### src/rtl/mc_pkg.sv
//==============================================================================
// mc_pkg : shared types and encodings for the multicycle MIPS controller
// Rev 1.0
//==============================================================================
`default_nettype none

package mc_pkg;

   typedef enum logic [3:0] {
      FETCH   = 4'd0,
      DECODE  = 4'd1,
      MEMADR  = 4'd2,
      MEMRD   = 4'd3,
      MEMWB   = 4'd4,
      MEMWR   = 4'd5,
      RTYPEEX = 4'd6,
      RTYPEWB = 4'd7,
      BEQEX   = 4'd8,
      ADDIEX  = 4'd9,
      ADDIWB  = 4'd10,
      JEX     = 4'd11,
      BNEEX   = 4'd12
   } state_t;

   typedef enum logic [1:0] {
      ALUOP_ADD   = 2'b00,
      ALUOP_SUB   = 2'b01,
      ALUOP_FUNCT = 2'b10
   } aluop_t;

   localparam logic [5:0] OP_RTYPE = 6'b000000;
   localparam logic [5:0] OP_LW    = 6'b100011;
   localparam logic [5:0] OP_SW    = 6'b101011;
   localparam logic [5:0] OP_BEQ   = 6'b000100;
   localparam logic [5:0] OP_BNE   = 6'b000101;
   localparam logic [5:0] OP_ADDI  = 6'b001000;
   localparam logic [5:0] OP_J     = 6'b000010;

   localparam logic [5:0] FN_ADD = 6'b100000;
   localparam logic [5:0] FN_SUB = 6'b100010;
   localparam logic [5:0] FN_AND = 6'b100100;
   localparam logic [5:0] FN_OR  = 6'b100101;
   localparam logic [5:0] FN_SLT = 6'b101010;

   localparam logic [2:0] ALU_ADD = 3'b010;
   localparam logic [2:0] ALU_SUB = 3'b110;
   localparam logic [2:0] ALU_AND = 3'b000;
   localparam logic [2:0] ALU_OR  = 3'b001;
   localparam logic [2:0] ALU_SLT = 3'b111;

   localparam logic [1:0] SRCB_REG   = 2'b00;
   localparam logic [1:0] SRCB_FOUR  = 2'b01;
   localparam logic [1:0] SRCB_IMM   = 2'b10;
   localparam logic [1:0] SRCB_IMMSH = 2'b11;

   localparam logic [1:0] PC_ALU    = 2'b00;
   localparam logic [1:0] PC_ALUOUT = 2'b01;
   localparam logic [1:0] PC_JUMP   = 2'b10;

endpackage

`default_nettype wire

### src/rtl/mc_aludec.sv
//==============================================================================
// mc_aludec : combinational ALU decoder, (aluop, funct) -> alucontrol
// Rev 1.0
//==============================================================================
`default_nettype none

module mc_aludec
   import mc_pkg::*;
(
   input  aluop_t     aluop,
   input  logic [5:0] funct,
   output logic [2:0] alucontrol
);

   always_comb begin
      alucontrol = ALU_ADD;
      case (aluop)
         ALUOP_ADD: alucontrol = ALU_ADD;
         ALUOP_SUB: alucontrol = ALU_SUB;
         ALUOP_FUNCT: begin
            case (funct)
               FN_ADD:  alucontrol = ALU_ADD;
               FN_SUB:  alucontrol = ALU_SUB;
               FN_AND:  alucontrol = ALU_AND;
               FN_OR:   alucontrol = ALU_OR;
               FN_SLT:  alucontrol = ALU_SLT;
               default: alucontrol = ALU_ADD;
            endcase
         end
         default: alucontrol = ALU_ADD;
      endcase
   end

endmodule

`default_nettype wire

### src/rtl/mc_controller.sv
//==============================================================================
// mc_controller : multicycle MIPS Moore control FSM driving the datapath
// Optional feature macro MC_BNE_EN adds the BNEEX state. Rev 1.0
//==============================================================================
`default_nettype none

module mc_controller
   import mc_pkg::*;
(
   input  logic       clk,
   input  logic       reset,
   input  logic [5:0] op,
   input  logic [5:0] funct,
   input  logic       zero,
   output logic       pcen,
   output logic       memwrite,
   output logic       irwrite,
   output logic       regwrite,
   output logic       iord,
   output logic       memtoreg,
   output logic       regdst,
   output logic       alusrca,
   output logic [1:0] alusrcb,
   output logic [1:0] pcsrc,
   output logic [2:0] alucontrol,
   output logic       illegal
);

   state_t state, next_state;
   aluop_t aluop;
   logic   pcwrite, branch;
   logic   memwrite_raw, irwrite_raw, regwrite_raw;
`ifdef MC_BNE_EN
   logic   bne;
`endif

   always_ff @(posedge clk or posedge reset) begin
      if (reset) state <= FETCH;
      else       state <= next_state;
   end

   always_comb begin
      next_state   = FETCH;
      pcwrite      = 1'b0;
      branch       = 1'b0;
`ifdef MC_BNE_EN
      bne          = 1'b0;
`endif
      memwrite_raw = 1'b0;
      irwrite_raw  = 1'b0;
      regwrite_raw = 1'b0;
      iord         = 1'b0;
      memtoreg     = 1'b0;
      regdst       = 1'b0;
      alusrca      = 1'b0;
      alusrcb      = SRCB_REG;
      pcsrc        = PC_ALU;
      aluop        = ALUOP_ADD;
      illegal      = 1'b0;
      case (state)
         FETCH: begin
            irwrite_raw = 1'b1;
            alusrcb     = SRCB_FOUR;
            pcwrite     = 1'b1;
            next_state  = DECODE;
         end
         DECODE: begin
            // Speculatively compute the branch target into ALUOut
            alusrcb = SRCB_IMMSH;
            case (op)
               OP_LW, OP_SW: next_state = MEMADR;
               OP_RTYPE:     next_state = RTYPEEX;
               OP_BEQ:       next_state = BEQEX;
               OP_ADDI:      next_state = ADDIEX;
               OP_J:         next_state = JEX;
`ifdef MC_BNE_EN
               OP_BNE:       next_state = BNEEX;
`endif
               default: begin
                  next_state = FETCH;
                  illegal    = 1'b1;
               end
            endcase
         end
         MEMADR: begin
            alusrca    = 1'b1;
            alusrcb    = SRCB_IMM;
            next_state = (op == OP_SW) ? MEMWR : MEMRD;
         end
         MEMRD: begin
            iord       = 1'b1;
            next_state = MEMWB;
         end
         MEMWB: begin
            memtoreg     = 1'b1;
            regwrite_raw = 1'b1;
         end
         MEMWR: begin
            iord         = 1'b1;
            memwrite_raw = 1'b1;
         end
         RTYPEEX: begin
            alusrca    = 1'b1;
            aluop      = ALUOP_FUNCT;
            next_state = RTYPEWB;
         end
         RTYPEWB: begin
            regdst       = 1'b1;
            regwrite_raw = 1'b1;
         end
         BEQEX: begin
            alusrca = 1'b1;
            aluop   = ALUOP_SUB;
            pcsrc   = PC_ALUOUT;
            branch  = 1'b1;
         end
`ifdef MC_BNE_EN
         BNEEX: begin
            alusrca = 1'b1;
            aluop   = ALUOP_SUB;
            pcsrc   = PC_ALUOUT;
            bne     = 1'b1;
         end
`endif
         ADDIEX: begin
            alusrca    = 1'b1;
            alusrcb    = SRCB_IMM;
            next_state = ADDIWB;
         end
         ADDIWB: begin
            regwrite_raw = 1'b1;
         end
         JEX: begin
            pcsrc   = PC_JUMP;
            pcwrite = 1'b1;
         end
         default: next_state = FETCH;
      endcase
   end

   // Architectural write strobes are held off for the whole reset pulse
`ifdef MC_BNE_EN
   assign pcen     = ~reset & (pcwrite | (branch & zero) | (bne & ~zero));
`else
   assign pcen     = ~reset & (pcwrite | (branch & zero));
`endif
   assign memwrite = ~reset & memwrite_raw;
   assign irwrite  = ~reset & irwrite_raw;
   assign regwrite = ~reset & regwrite_raw;

   mc_aludec u_aludec (
      .aluop      (aluop),
      .funct      (funct),
      .alucontrol (alucontrol)
   );

endmodule

`default_nettype wire

### config.mk
export PLATFORM = asap7
export DESIGN_NAME = mc_controller
export DESIGN_NICKNAME = d
export VERILOG_FILES = /design/src/rtl/mc_pkg.sv /design/src/rtl/mc_aludec.sv /design/src/rtl/mc_controller.sv
export SDC_FILE = /design/constraint.sdc
export NUM_CORES = 1
export LEC_CHECK = 0
export BUFFER_PORTS_ARGS = -buffer_cell BUFx2_ASAP7_75t_R
export CAP_MARGIN = 20
export CORE_MARGIN = 2
export CORE_UTILIZATION = 35
export CORNER = WC
export DETAILED_ROUTE_END_ITERATION = 8
export PLACE_DENSITY = 0.74
export SYNTH_ARGS = -nofsm -noshare
export SYNTH_HDL_FRONTEND = slang
export SYNTH_SLANG_ARGS = --single-unit
export TNS_END_PERCENT = 30
### constraint.sdc
# times in ps, capacitances in fF
create_clock -name clk -period 370 [get_ports clk]
set_clock_uncertainty 20 [all_clocks]
set_input_delay 92.5 -clock clk [delete_from_list [all_inputs] [get_ports clk]]
set_output_delay 92.5 -clock clk [all_outputs]
set_load 1 [all_outputs]
Word level (Yosys, flattened, before mapping)
Cells that the tools add are included.
- flip-flop bits (word level): 4
- word-level logic and storage cells: 58
- equality and inequality tests: 22
- multiplexer cells: 19
- bitwise gates (word level): 7
- reduce and logical (&&, ||, !) cells: 9
- operators with widths (kind ; number):
    == test 6 bit (second input constant) ; 6
    one-hot mux 4 bit (6 select lines) ; 1
    one-hot mux 4 bit (5 select lines) ; 1
    == test 4 x 3 -> 1 bit (second input constant) ; 4
    == test 4 bit (second input constant) ; 4
    one-hot mux 3 bit (4 select lines) ; 1
    2-to-1 mux 1 bit ; 11
    == test 4 x 2 -> 1 bit (second input constant) ; 2
    one-hot mux 2 bit (2 select lines) ; 2
    OR reduction 2 bit ; 4
    == test 6 x 2 -> 1 bit (second input constant) ; 1
    == test 6 x 3 -> 1 bit (second input constant) ; 1
    == test 6 x 4 -> 1 bit (second input constant) ; 1
    logical NOT 6 bit ; 1
    one-hot mux 2 bit (3 select lines) ; 1
    one-hot mux 3 bit (2 select lines) ; 1
    OR reduction 6 bit ; 1
    AND 1 bit ; 5
    == test 4 x 1 -> 1 bit (second input constant) ; 1
    logical NOT 4 bit ; 1
    OR reduction 4 bit ; 1
    2-to-1 mux 3 bit ; 1
    OR reduction 3 bit ; 1
    == test 2 x 1 -> 1 bit (second input constant) ; 1
    3 further kinds ; 3

Depth between registers and ports, before layout
Gate-level depths: netlist (run 1).
- depth in word-level cells: 5
- mapped depth: 5
- gate-level depth less buffers: 4

Modules after synthesis
A second synthesis (run 1) with hierarchy kept.
- cells, all modules: 88
- area total of the unflattened synthesis: 9.375 um2
- by module, submodules not included (module ; times used ; cells an instance ; area each (um2) ; sequential area each (um2)):
    mc_controller ; 1 ; 72 ; 8.150 ; 1.516
    mc_aludec ; 1 ; 16 ; 1.225 ; 0.000

Worst setup path before layout (run 1)
No wires, ideal clock.
- path type: register -> output
- start point: reg state[1]
- end point: out alucontrol[2]
- arrival: 283.1 ps
- required time: 257.5 ps
- setup slack: -25.6 ps
- cell stages (with the launch flop): 6
- cell sequence: DFFASRHQNx1 -> BUFx12f -> INVx5 -> AND3x4 -> AND4x2 -> AO21x2
- longest elaborated chain between the ends: 4
- elaborated cells between the ends (all ways): 6
- classes of those cells: eq/ne (4); mux (2)
- RTL lines (what ; line ; source):
    from (decl) ; mc_controller.sv:29 ; state_t state, next_state;
    from (signal assigned) ; mc_controller.sv:39 ; else state <= next_state;
    == test 4 bit or == test 4 x 3 -> 1 bit (tied branches) ; mc_controller.sv:60 ; case (state)
    one-hot mux 2 bit (2 select lines) (*) ; mc_controller.sv:60 ;
    == test 2 bit or == test 2 x 1 -> 1 bit (tied branches) ; mc_aludec.sv:17 ; case (aluop)
    one-hot mux 3 bit (2 select lines) (*) ; mc_aludec.sv:17 ;
    to (decl) ; mc_controller.sv:25 ; output logic [2:0] alucontrol,
Every way passes the cells marked *; elsewhere a longest branch is shown, timed or not.

Worst setup path in the final report (run 1)
Ends and elaborated chain as after synthesis.

==> impl_metrics.py, run 1 <==
metrics = {
    "final_layout": {
        "largestRegisters": "state: 4 flops",
        "final_common_cell": "BUFx2",
        "final_cells": 169,
        "final_nets": 152,
        "top_register": "state",
        "fillers": 140,
        "utilization_pct": 61.3,
        "area.growth.synth_to_final_pct": 59.0,
        "final_cell_mix": "BUFx2, AND3x1, INVx1",
        "largest_reg_flops": 4,
        "antenna_cells": 0,
        "drive_gt1_share_pct": 62.2,
    },
    "drt": {
        "drt-wirelength-per-cell_um": 1.43,
        "drc_errors": 0,
        "firstDrtPassIters": 2,
        "ant_nets": 0,
        "avgViaCountPerCell": 5.27,
        "drt-total-wl_um": 241,
        "vias": 890,
        "drtIter0Drc": 16,
    },
    "timing": {
        "period_needed_ps": 466,
        "setup_viol": 16,
        "layout_setup_ws_ps": -95.9,
        "max-slew-margin-rel_pct": 70.6,
        "drv_slew": 0,
        "max_slew.worst_pin.slew_ps": 94.0,
        "rsz0062_at_grt": "true",
        "post-route-period-util_pct": 126,
        "hold_violations": 0,
        "max_freq_mhz": 2150,
    },
    "synth": {
        "synth_area_sq_um": 8.60,
        "yosysWarningCount": 1,
        "synth_top_area_share_pct": 17.6,
        "seq_area_frac_synth_pct": 17.6,
        "ys_seq_elements": 4,
        "synthTopCellsByArea": "DFFASRHQNx1, AND3x1, OA211x2",
        "syn_area_per_cell_sq_um": 0.113,
        "yosys.area.top_type": "DFFASRHQNx1",
        "yosys.cell_types.count": 31,
        "syn_inst": 76,
    },
    "die": {
        "fp.dieW_um": 8.96,
        "num_rows": 17,
        "start_util_pct": 38.6,
        "ios": 31,
        "fp.dieH_um": 8.96,
        "die-area_sq_um": 80.2,
        "core-area_sq_um": 22.3,
    },
    "worst_setup_path": {
        "path_cells": "INVx5 > AND3x4 > AND4x2 > AO21x2 > BUFx3",
        "crit_arrival_ps": 353,
        "crit_fanout": 5,
        "crit_family": "flip-flops",
        "cp.required_ps": 258,
        "cpMaxStageDelayCell": "DFFASRHQNx1",
        "slowest_delay_ps": 123,
        "path_class": "register to primary output",
        "critPathLaunchType": "register",
        "rr_startpoint": "state[1]",
        "cp-startpoint": "state[1]",
        "critPathCaptureType": "primary output",
        "cp_num_buf_inv": 2,
    },
    "global_routing": {
        "grtUsageTotal_pct": 3.72,
        "grt_pass1_vias": 873,
        "overflow": 0,
        "grt_pass1_wl_um": 381,
        "grt_max_degree": 11,
    },
    "pwr": {
        "peakVddDrop_v": 0.00306,
        "p_leak_uw": 0.197,
        "power_density_mw_per_mm2": 7560,
    },
    "placed_design": {
        "hpwl_um": 215,
        "place_congestion": 0.494,
        "dp.cells": 166,
        "portBuffers": 30,
    },
    "clocking": {
        "cts_buffer_depth": 2,
        "cts_max_level": 1,
        "root_buffer": "BUFx2",
        "cts_buffers": 3,
        "clock-sinks": 4,
        "clk_pin_slew_ps": 16,
        "clock_latency_ps": 51,
        "hold_buffers": 0,
        "cts_tree": "built",
        "post-cts-setup-buffers": 0,
    },
    "outcome": {
        "outcome": "finished with violations",
        "violations": "setup timing",
    },
    "min_path": {
        "hold_class": "input pin to async pin",
    },
    "job": {
        "maxCapViolCount": 0,
    },
}
final timing paths:
check,endpoint,cells after the start,slack [ps]
min in group clk,state[2],5,127
min reg2reg,state[3],2,147
max,alucontrol[2],5,-96
min,state[1],2,34
max in group asynchronous,state[2],3,225
max reg2reg,state[2],4,22
layer usage:
layer,global-route usage [%],vias to the layer above,wire [um]
M7,0,-,0
M6,0,0,0
M5,1.94,0,17
M4,1.86,18,28
M3,8.56,48,124
M2,5.62,449,70
M1,-,375,-
synth_stat cells:
| cell | count |
|---|---|
| AND3x1 | 16 |
| INVx1 | 9 |
| AO21x1 | 5 |
| DFFASRHQNx1 | 4 |
| NOR2x1 | 4 |
| OA211x2 | 4 |
| OA21x2 | 4 |
| AND2x2 | 3 |
| AND5x1 | 2 |
| AO21x2 | 2 |
| BUFx2 | 2 |
| BUFx6f | 2 |
| AND2x4 | 1 |
| AND3x4 | 1 |
| AND4x2 | 1 |
| AO32x1 | 1 |
| BUFx12f | 1 |
| BUFx4f | 1 |
| INVx2 | 1 |
| INVx5 | 1 |
| NAND2x1 | 1 |
| NAND3x1 | 1 |
| NOR3x1 | 1 |
| OAI21x1 | 1 |
| OR2x2 | 1 |
| OR3x1 | 1 |
| OR5x1 | 1 |
| TIEHIx1 | 1 |
| XNOR2x1 | 1 |
| XOR2x1 | 1 |
| XOR2x2 | 1 |
area by class of cell:
cell class | instances | area (sq um) | area share [%]
multi-input cells | 54 | 5.73 | 41.9
repair buffers | 59 | 4.48 | 32.7
flip-flops and latches | 4 | 1.52 | 11.1
well taps | 34 | 0.991 | 7.25
inverters | 11 | 0.569 | 4.16
clock buffers | 3 | 0.219 | 1.60
tie cells | 4 | 0.175 | 1.28
cells by family (layout without fill, tap and decap cells):
logic type             after synthesis  in the layout  synth area share [%]
AO/OA/AOI/OAI                       17             17                  20.3
XOR/XNOR                             3              3                  5.93
buffers and inverters               17             73                  15.9
flip-flops                           4              4                  17.6
other                                1              4                 0.508
AND/OR/NAND/NOR                     34             34                  39.7
what timing repair did:
action / in CTS / in global routing
gates resized for setup: 3 / 6
setup endpoints to repair: 16 / 16
pin swaps: 1 / 2
per-stage QoR:
stage / worst slack, ps / power, uW / instance area, sq um / hold slack (ps) / TNS [ps]
floorplan: -23.8 / 66.8 / 8.70 / 65.3 / -52.8
finish: -95.9 / 103 / 13.7 / 34.1 / -1225
detailed placement: -41.9 / 92.0 / 13.2 / 89.7 / -396
CTS: -97.2 / 103 / 13.5 / 34.4 / -1272
global route: -103 / 108 / 13.7 / 34.9 / -1375
global placement: -39.1 / 91.3 / 13.2 / 90.4 / -362
report_power, final:
part	internal, uW	total, uW	leakage, uW	switching (uW)
Sequential	12.1	14.8	0.00806	2.68
Combinational	45.2	78.2	0.186	32.8
Clock	6.34	10.4	0.00283	4.10
Total	63.6	103	0.197	39.6
Power figures use the tool's default switching activity.
==> run 2: changes to the inputs <==
GPL_TIMING_DRIVEN = 0   (was default)
==> run 2 against run 1 <==
- the flow still finishes with violations (setup timing)
- utilization shrank 4.3 points
- critical path depth grew 1
- non-clock buffer count shrank 19
- highest routed layer unchanged
- count of clock-buffer cells in the layout is the same
- hold slack gained 9.4 ps
- largest cell class unchanged
==> impl_metrics.py, run 2 (synthesized netlist as in run 1, its figures left out) <==
metrics = {
    "die": {
        "ios": 31,
        "core-area_sq_um": 22.3,
        "fp.dieW_um": 8.96,
        "die-area_sq_um": 80.2,
        "start_util_pct": 38.6,
        "fp.dieH_um": 8.96,
        "num_rows": 17,
    },
    "timing": {
        "drv_slew": 0,
        "hold_violations": 0,
        "rsz0062_at_grt": "true",
        "max_freq_mhz": 2130,
        "setup_viol": 16,
        "post-route-period-util_pct": 127,
        "max_slew.worst_pin.slew_ps": 96.9,
        "layout_setup_ws_ps": -100,
        "holdWs_ps": 43.5,
        "max-slew-margin-rel_pct": 69.7,
        "period_needed_ps": 470,
    },
    "drt": {
        "drc_errors": 0,
        "drt-wirelength-per-cell_um": 1.54,
        "vias": 822,
        "avgViaCountPerCell": 5.48,
        "ant_nets": 0,
        "firstDrtPassIters": 2,
        "drtIter0Drc": 34,
        "drt-total-wl_um": 231,
    },
    "global_routing": {
        "grt_pass1_vias": 769,
        "grt_max_degree": 11,
        "gr-usage-m2_pct": 7.24,
        "grt_pass1_wl_um": 375,
        "grtUsageTotal_pct": 3.68,
        "grtUsagem3_pct": 6.73,
        "overflow": 0,
        "grt-busiest-layer": "M2",
        "grt_use_m4_pct": 1.65,
    },
    "worst_setup_path": {
        "crit_fanout": 3,
        "cp.required_ps": 258,
        "path_class": "register to primary output",
        "crit_arrival_ps": 358,
        "critPathCaptureType": "primary output",
        "critPathLaunchType": "register",
    },
    "pwr": {
        "power_uw": 102,
        "combPwrFrac_pct": 76.2,
        "power_density_mw_per_mm2": 8040,
        "peakVddDrop_v": 0.00336,
        "p_int_uw": 63.8,
        "p_leak_uw": 0.187,
        "switching_share_pct": 37.4,
        "switchingPower_uw": 38.2,
        "p_seq_share_pct": 13.8,
        "clkPwrFrac_pct": 10.0,
    },
    "final_layout": {
        "largestRegisters": "state: 4 flops",
        "top_register": "state",
        "area.growth.synth_to_final_pct": 47.8,
        "antenna_cells": 0,
        "final_cell_mix": "BUFx2, AND3x1, INVx1",
        "drive_gt1_share_pct": 56.0,
        "final_nets": 133,
        "largest_reg_flops": 4,
        "final_common_cell": "BUFx2",
    },
    "placed_design": {
        "place_congestion": 0.497,
        "hpwl_um": 192,
        "portBuffers": 30,
    },
    "job": {
        "maxCapViolCount": 0,
    },
    "clocking": {
        "clock_latency_ps": 50,
        "clk_pin_slew_ps": 15,
        "root_buffer": "BUFx2",
        "cts_buffers": 3,
        "cts_buffer_depth": 2,
        "hold_buffers": 0,
        "cts_max_level": 1,
        "clock-sinks": 4,
        "cts_tree": "built",
    },
    "outcome": {
        "violations": "setup timing",
        "outcome": "finished with violations",
    },
    "min_path": {
        "hold_class": "input pin to async pin",
    },
}
## run 2: power groups by stage
stage | logic, uW | clock network, uW | registers (uW)
after floorplan | 52.9 | 0 | 13.9
after global placement | 71.1 | 0 | 14.0
after detailed placement | 71.7 | 0 | 14.1
after CTS | 76.1 | 10.2 | 14.1
after global routing | 81.7 | 10.8 | 14.4
final | 77.9 | 10.2 | 14.1
## run 2: worst paths after layout
kind,start,to,slack (ps),cells past startpoint
worst min-delay path,reset,state[2],44,2
worst min register to register,state[0],state[0],147,3
max in group asynchronous,reset,state[3],262,2
min in group clk,op[2],state[2],103,4
worst max-delay path,state[1],alucontrol[2],-100,6
worst max register to register,state[1],state[2],34,5
## run 2: layout make-up
type                       count  area [sq um]
buffer                         6         0.816
inverter                      11         0.583
clock buffer                   3         0.219
timing repair buffer          34          2.68
sequential                     4          1.52
multi-input combinational     54          5.73
tap                           34         0.991
tie                            4         0.175
fill                         146          9.59
## run 2: timing repair
item                       CTS  global route
setup endpoints to repair   16            16
setup buffers                4             0
resized for setup            9             3
pin swaps                    3             3
## run 2: worst max-delay path, cell delays in order (launching register included)
cell,delay (ps)
DFFASRHQNx1,90
BUFx12,48
INVx5,11
AND3x4,37
AND4x2,61
AO21x2,35
BUFx3,25
## run 2: metrics by stage
stage	setup TNS [ps]	area [sq um]	util, %	worst slack (ps)	instances
detailed placement	-297	11.9	53.3	-59.8	143
floorplan	-52.8	8.70	-	-23.8	79
finish	-1199	12.7	57.0	-100	150
global route	-1369	12.7	57.0	-110	150
global placement	-287	11.9	53.3	-56.2	143
CTS	-1282	12.6	56.5	-103	150
## run 2: metal layers
metal	wire length (um)	part of all wire, %	vias up
M2	80	35	424
M5	21	9.1	0
M7	0	0	-
M3	107	46	43
M1	-	-	337
M4	23	10	18
M6	0	0	0
==> run 3: changes to the inputs <==
SETUP_SLACK_MARGIN = 30.0   (was default)
==> run 3 against run 2 <==
- the run still ends with setup timing unresolved
- routed wire length shrank 1.7%
- fmax grew 0.17%
- worst setup slack gained 0.82 ps
- die area is the same
- sequential cell count is the same
- count of clock-buffer cells in the layout is the same
- via count grew 1.9%
- global-route usage shrank 0.22 points
- utilization grew 0.33 points
- cell count is the same
- sequential power shrank 4%
==> impl_metrics.py, run 3 (synthesized netlist as in run 1, its figures left out) <==
metrics = {
    "worst_setup_path": {
        "cp.required_ps": 258,
        "critPathCaptureType": "primary output",
        "crit_fanout": 4,
        "critPathLaunchType": "register",
        "slowest_delay_ps": 90,
        "path_class": "register to primary output",
        "crit_family": "simple AND/OR/NAND/NOR gates",
        "crit_arrival_ps": 357,
        "rrSetupSlack_ps": 35,
        "cpMaxStageDelayCell": "DFFASRHQNx1",
        "path_cells": "BUFx12 > INVx5 > AND3x4 > AND4x2 > AO21x2 > BUFx3",
        "cp_num_buf_inv": 3,
    },
    "pwr": {
        "p_seq_share_pct": 13.2,
        "power_density_mw_per_mm2": 8080,
        "p_leak_uw": 0.190,
        "switching_share_pct": 37.4,
        "clkPwrFrac_pct": 9.9,
        "p_int_uw": 64.4,
        "peakVddDrop_v": 0.00290,
        "power_uw": 103,
        "combPwrFrac_pct": 77.0,
        "switchingPower_uw": 38.7,
    },
    "timing": {
        "rsz0062_at_grt": "true",
        "period_needed_ps": 469,
        "hold_violations": 0,
        "drv_slew": 0,
        "max_freq_mhz": 2130,
        "max-slew-margin-rel_pct": 70.4,
        "layout_setup_ws_ps": -99.2,
        "holdWs_ps": 43.3,
        "setup_viol": 16,
        "max_slew.worst_pin.slew_ps": 94.7,
        "post-route-period-util_pct": 127,
    },
    "final_layout": {
        "final_cells": 150,
        "final_common_cell": "BUFx2",
        "largest_reg_flops": 4,
        "antenna_cells": 0,
        "largestRegisters": "state: 4 flops",
        "area.growth.synth_to_final_pct": 48.6,
        "top_register": "state",
        "final_cell_mix": "BUFx2, AND3x1, INVx1",
        "stdcell_area_sq_um": 12.8,
        "drive_gt1_share_pct": 56.0,
        "final_nets": 133,
    },
    "drt": {
        "avgViaCountPerCell": 5.59,
        "drc_errors": 0,
        "drtIter0Drc": 14,
        "wl_m2_um": 81,
        "drt-wirelength-per-cell_um": 1.51,
        "drt-total-wl_um": 227,
        "m4_length_um": 17,
        "firstDrtPassIters": 3,
        "vias": 838,
        "m3WireLength_um": 106,
        "ant_nets": 0,
    },
    "die": {
        "die-area_sq_um": 80.2,
        "core-area_sq_um": 22.3,
        "start_util_pct": 38.6,
        "ios": 31,
        "fp.dieH_um": 8.96,
        "num_rows": 17,
        "fp.dieW_um": 8.96,
    },
    "job": {
        "maxCapViolCount": 0,
    },
    "placed_design": {
        "place_congestion": 0.489,
        "portBuffers": 30,
        "hpwl_um": 194,
        "place_area_sq_um": 11.9,
        "dp.cells": 143,
    },
    "outcome": {
        "outcome": "finished with violations",
        "violations": "setup timing",
    },
    "clocking": {
        "cts_buffer_depth": 2,
        "cts_max_level": 1,
        "root_buffer": "BUFx2",
        "clock-sinks": 4,
        "cts_buffers": 3,
        "clock_latency_ps": 50,
        "clk_pin_slew_ps": 14,
        "cts_tree": "built",
    },
    "global_routing": {
        "grt_pass1_wl_um": 363,
        "overflow": 0,
        "grt_max_degree": 11,
        "grtUsageTotal_pct": 3.46,
        "grt_pass1_vias": 817,
    },
    "min_path": {
        "hold_class": "input pin to async pin",
    },
}
==> run 3: cell count changes in the layout (fill, tap and decap cells not counted) <==
| cell | previous run | this run |
|---|---|---|
| NOR2x1 | 4 | 3 |
| NOR2x2 | 0 | 1 |
| BUFx2 | 33 | 30 |
| BUFx4f | 0 | 1 |
| BUFx6f | 5 | 4 |
| INVx3 | 0 | 1 |
| INVx2 | 3 | 1 |
| INVx1 | 7 | 8 |
| BUFx3 | 4 | 7 |
==> run 3: area by class of cell <==
class,instances,area (sq um)
Timing Repair Buffer,34,2.68
Tap cell,34,0.991
Inverter,11,0.583
Sequential cell,4,1.52
Clock buffer,3,0.219
Multi-Input combinational cell,54,5.79
Fill cell,134,9.52
Buffer,6,0.831
Tie cell,4,0.175
==> run 3: metrics by stage <==
stage          setup WS, ps  setup TNS [ps]  utilization [%]
4_1_cts                -103           -1176             56.4
6_report              -99.2           -1111             57.3
3_5_place_dp          -58.9            -308             53.3
5_1_grt                -106           -1260             57.3
3_3_place_gp          -56.0            -287             53.3
2_1_floorplan         -23.5           -53.3                -
==> run 3: per-layer routing <==
layer | share of wire (%) | global-route usage, % | up-vias
M1 | - | - | 338
M2 | 36 | 6.88 | 435
M3 | 47 | 6.81 | 42
M4 | 7.5 | 0.930 | 23
M5 | 9.7 | 2.25 | 0
M6 | 0 | 0 | 0
M7 | 0 | 0 | -
==> run 3: repair_timing <==
item	4_1_cts	5_1_grt
resized for setup	10	4
setup endpoints to repair	16	17
pin swaps	3	2
hold buffers	0	0
setup buffers	3	1
==> run 3: power groups by stage <==
stage | Clock, uW | Combinational (uW) | Sequential (uW)
after floorplan | 0 | 52.9 | 13.9
after CTS | 10.1 | 77.8 | 14.1
after global routing | 10.8 | 83.4 | 13.8
final | 10.2 | 79.5 | 13.6
after global placement | 0 | 71.0 | 14.0
after detailed placement | 0 | 71.9 | 14.1
==> run 3: path summary, 6_finish.rpt <==
kind,from,end,depth (start not counted)
max,state[1],alucontrol[2],6
min,reset,state[1],2
max reg2reg,state[1],state[2],5
min reg2reg,state[2],state[1],3
max in group asynchronous,reset,state[2],2
min in group clk,op[2],state[2],4
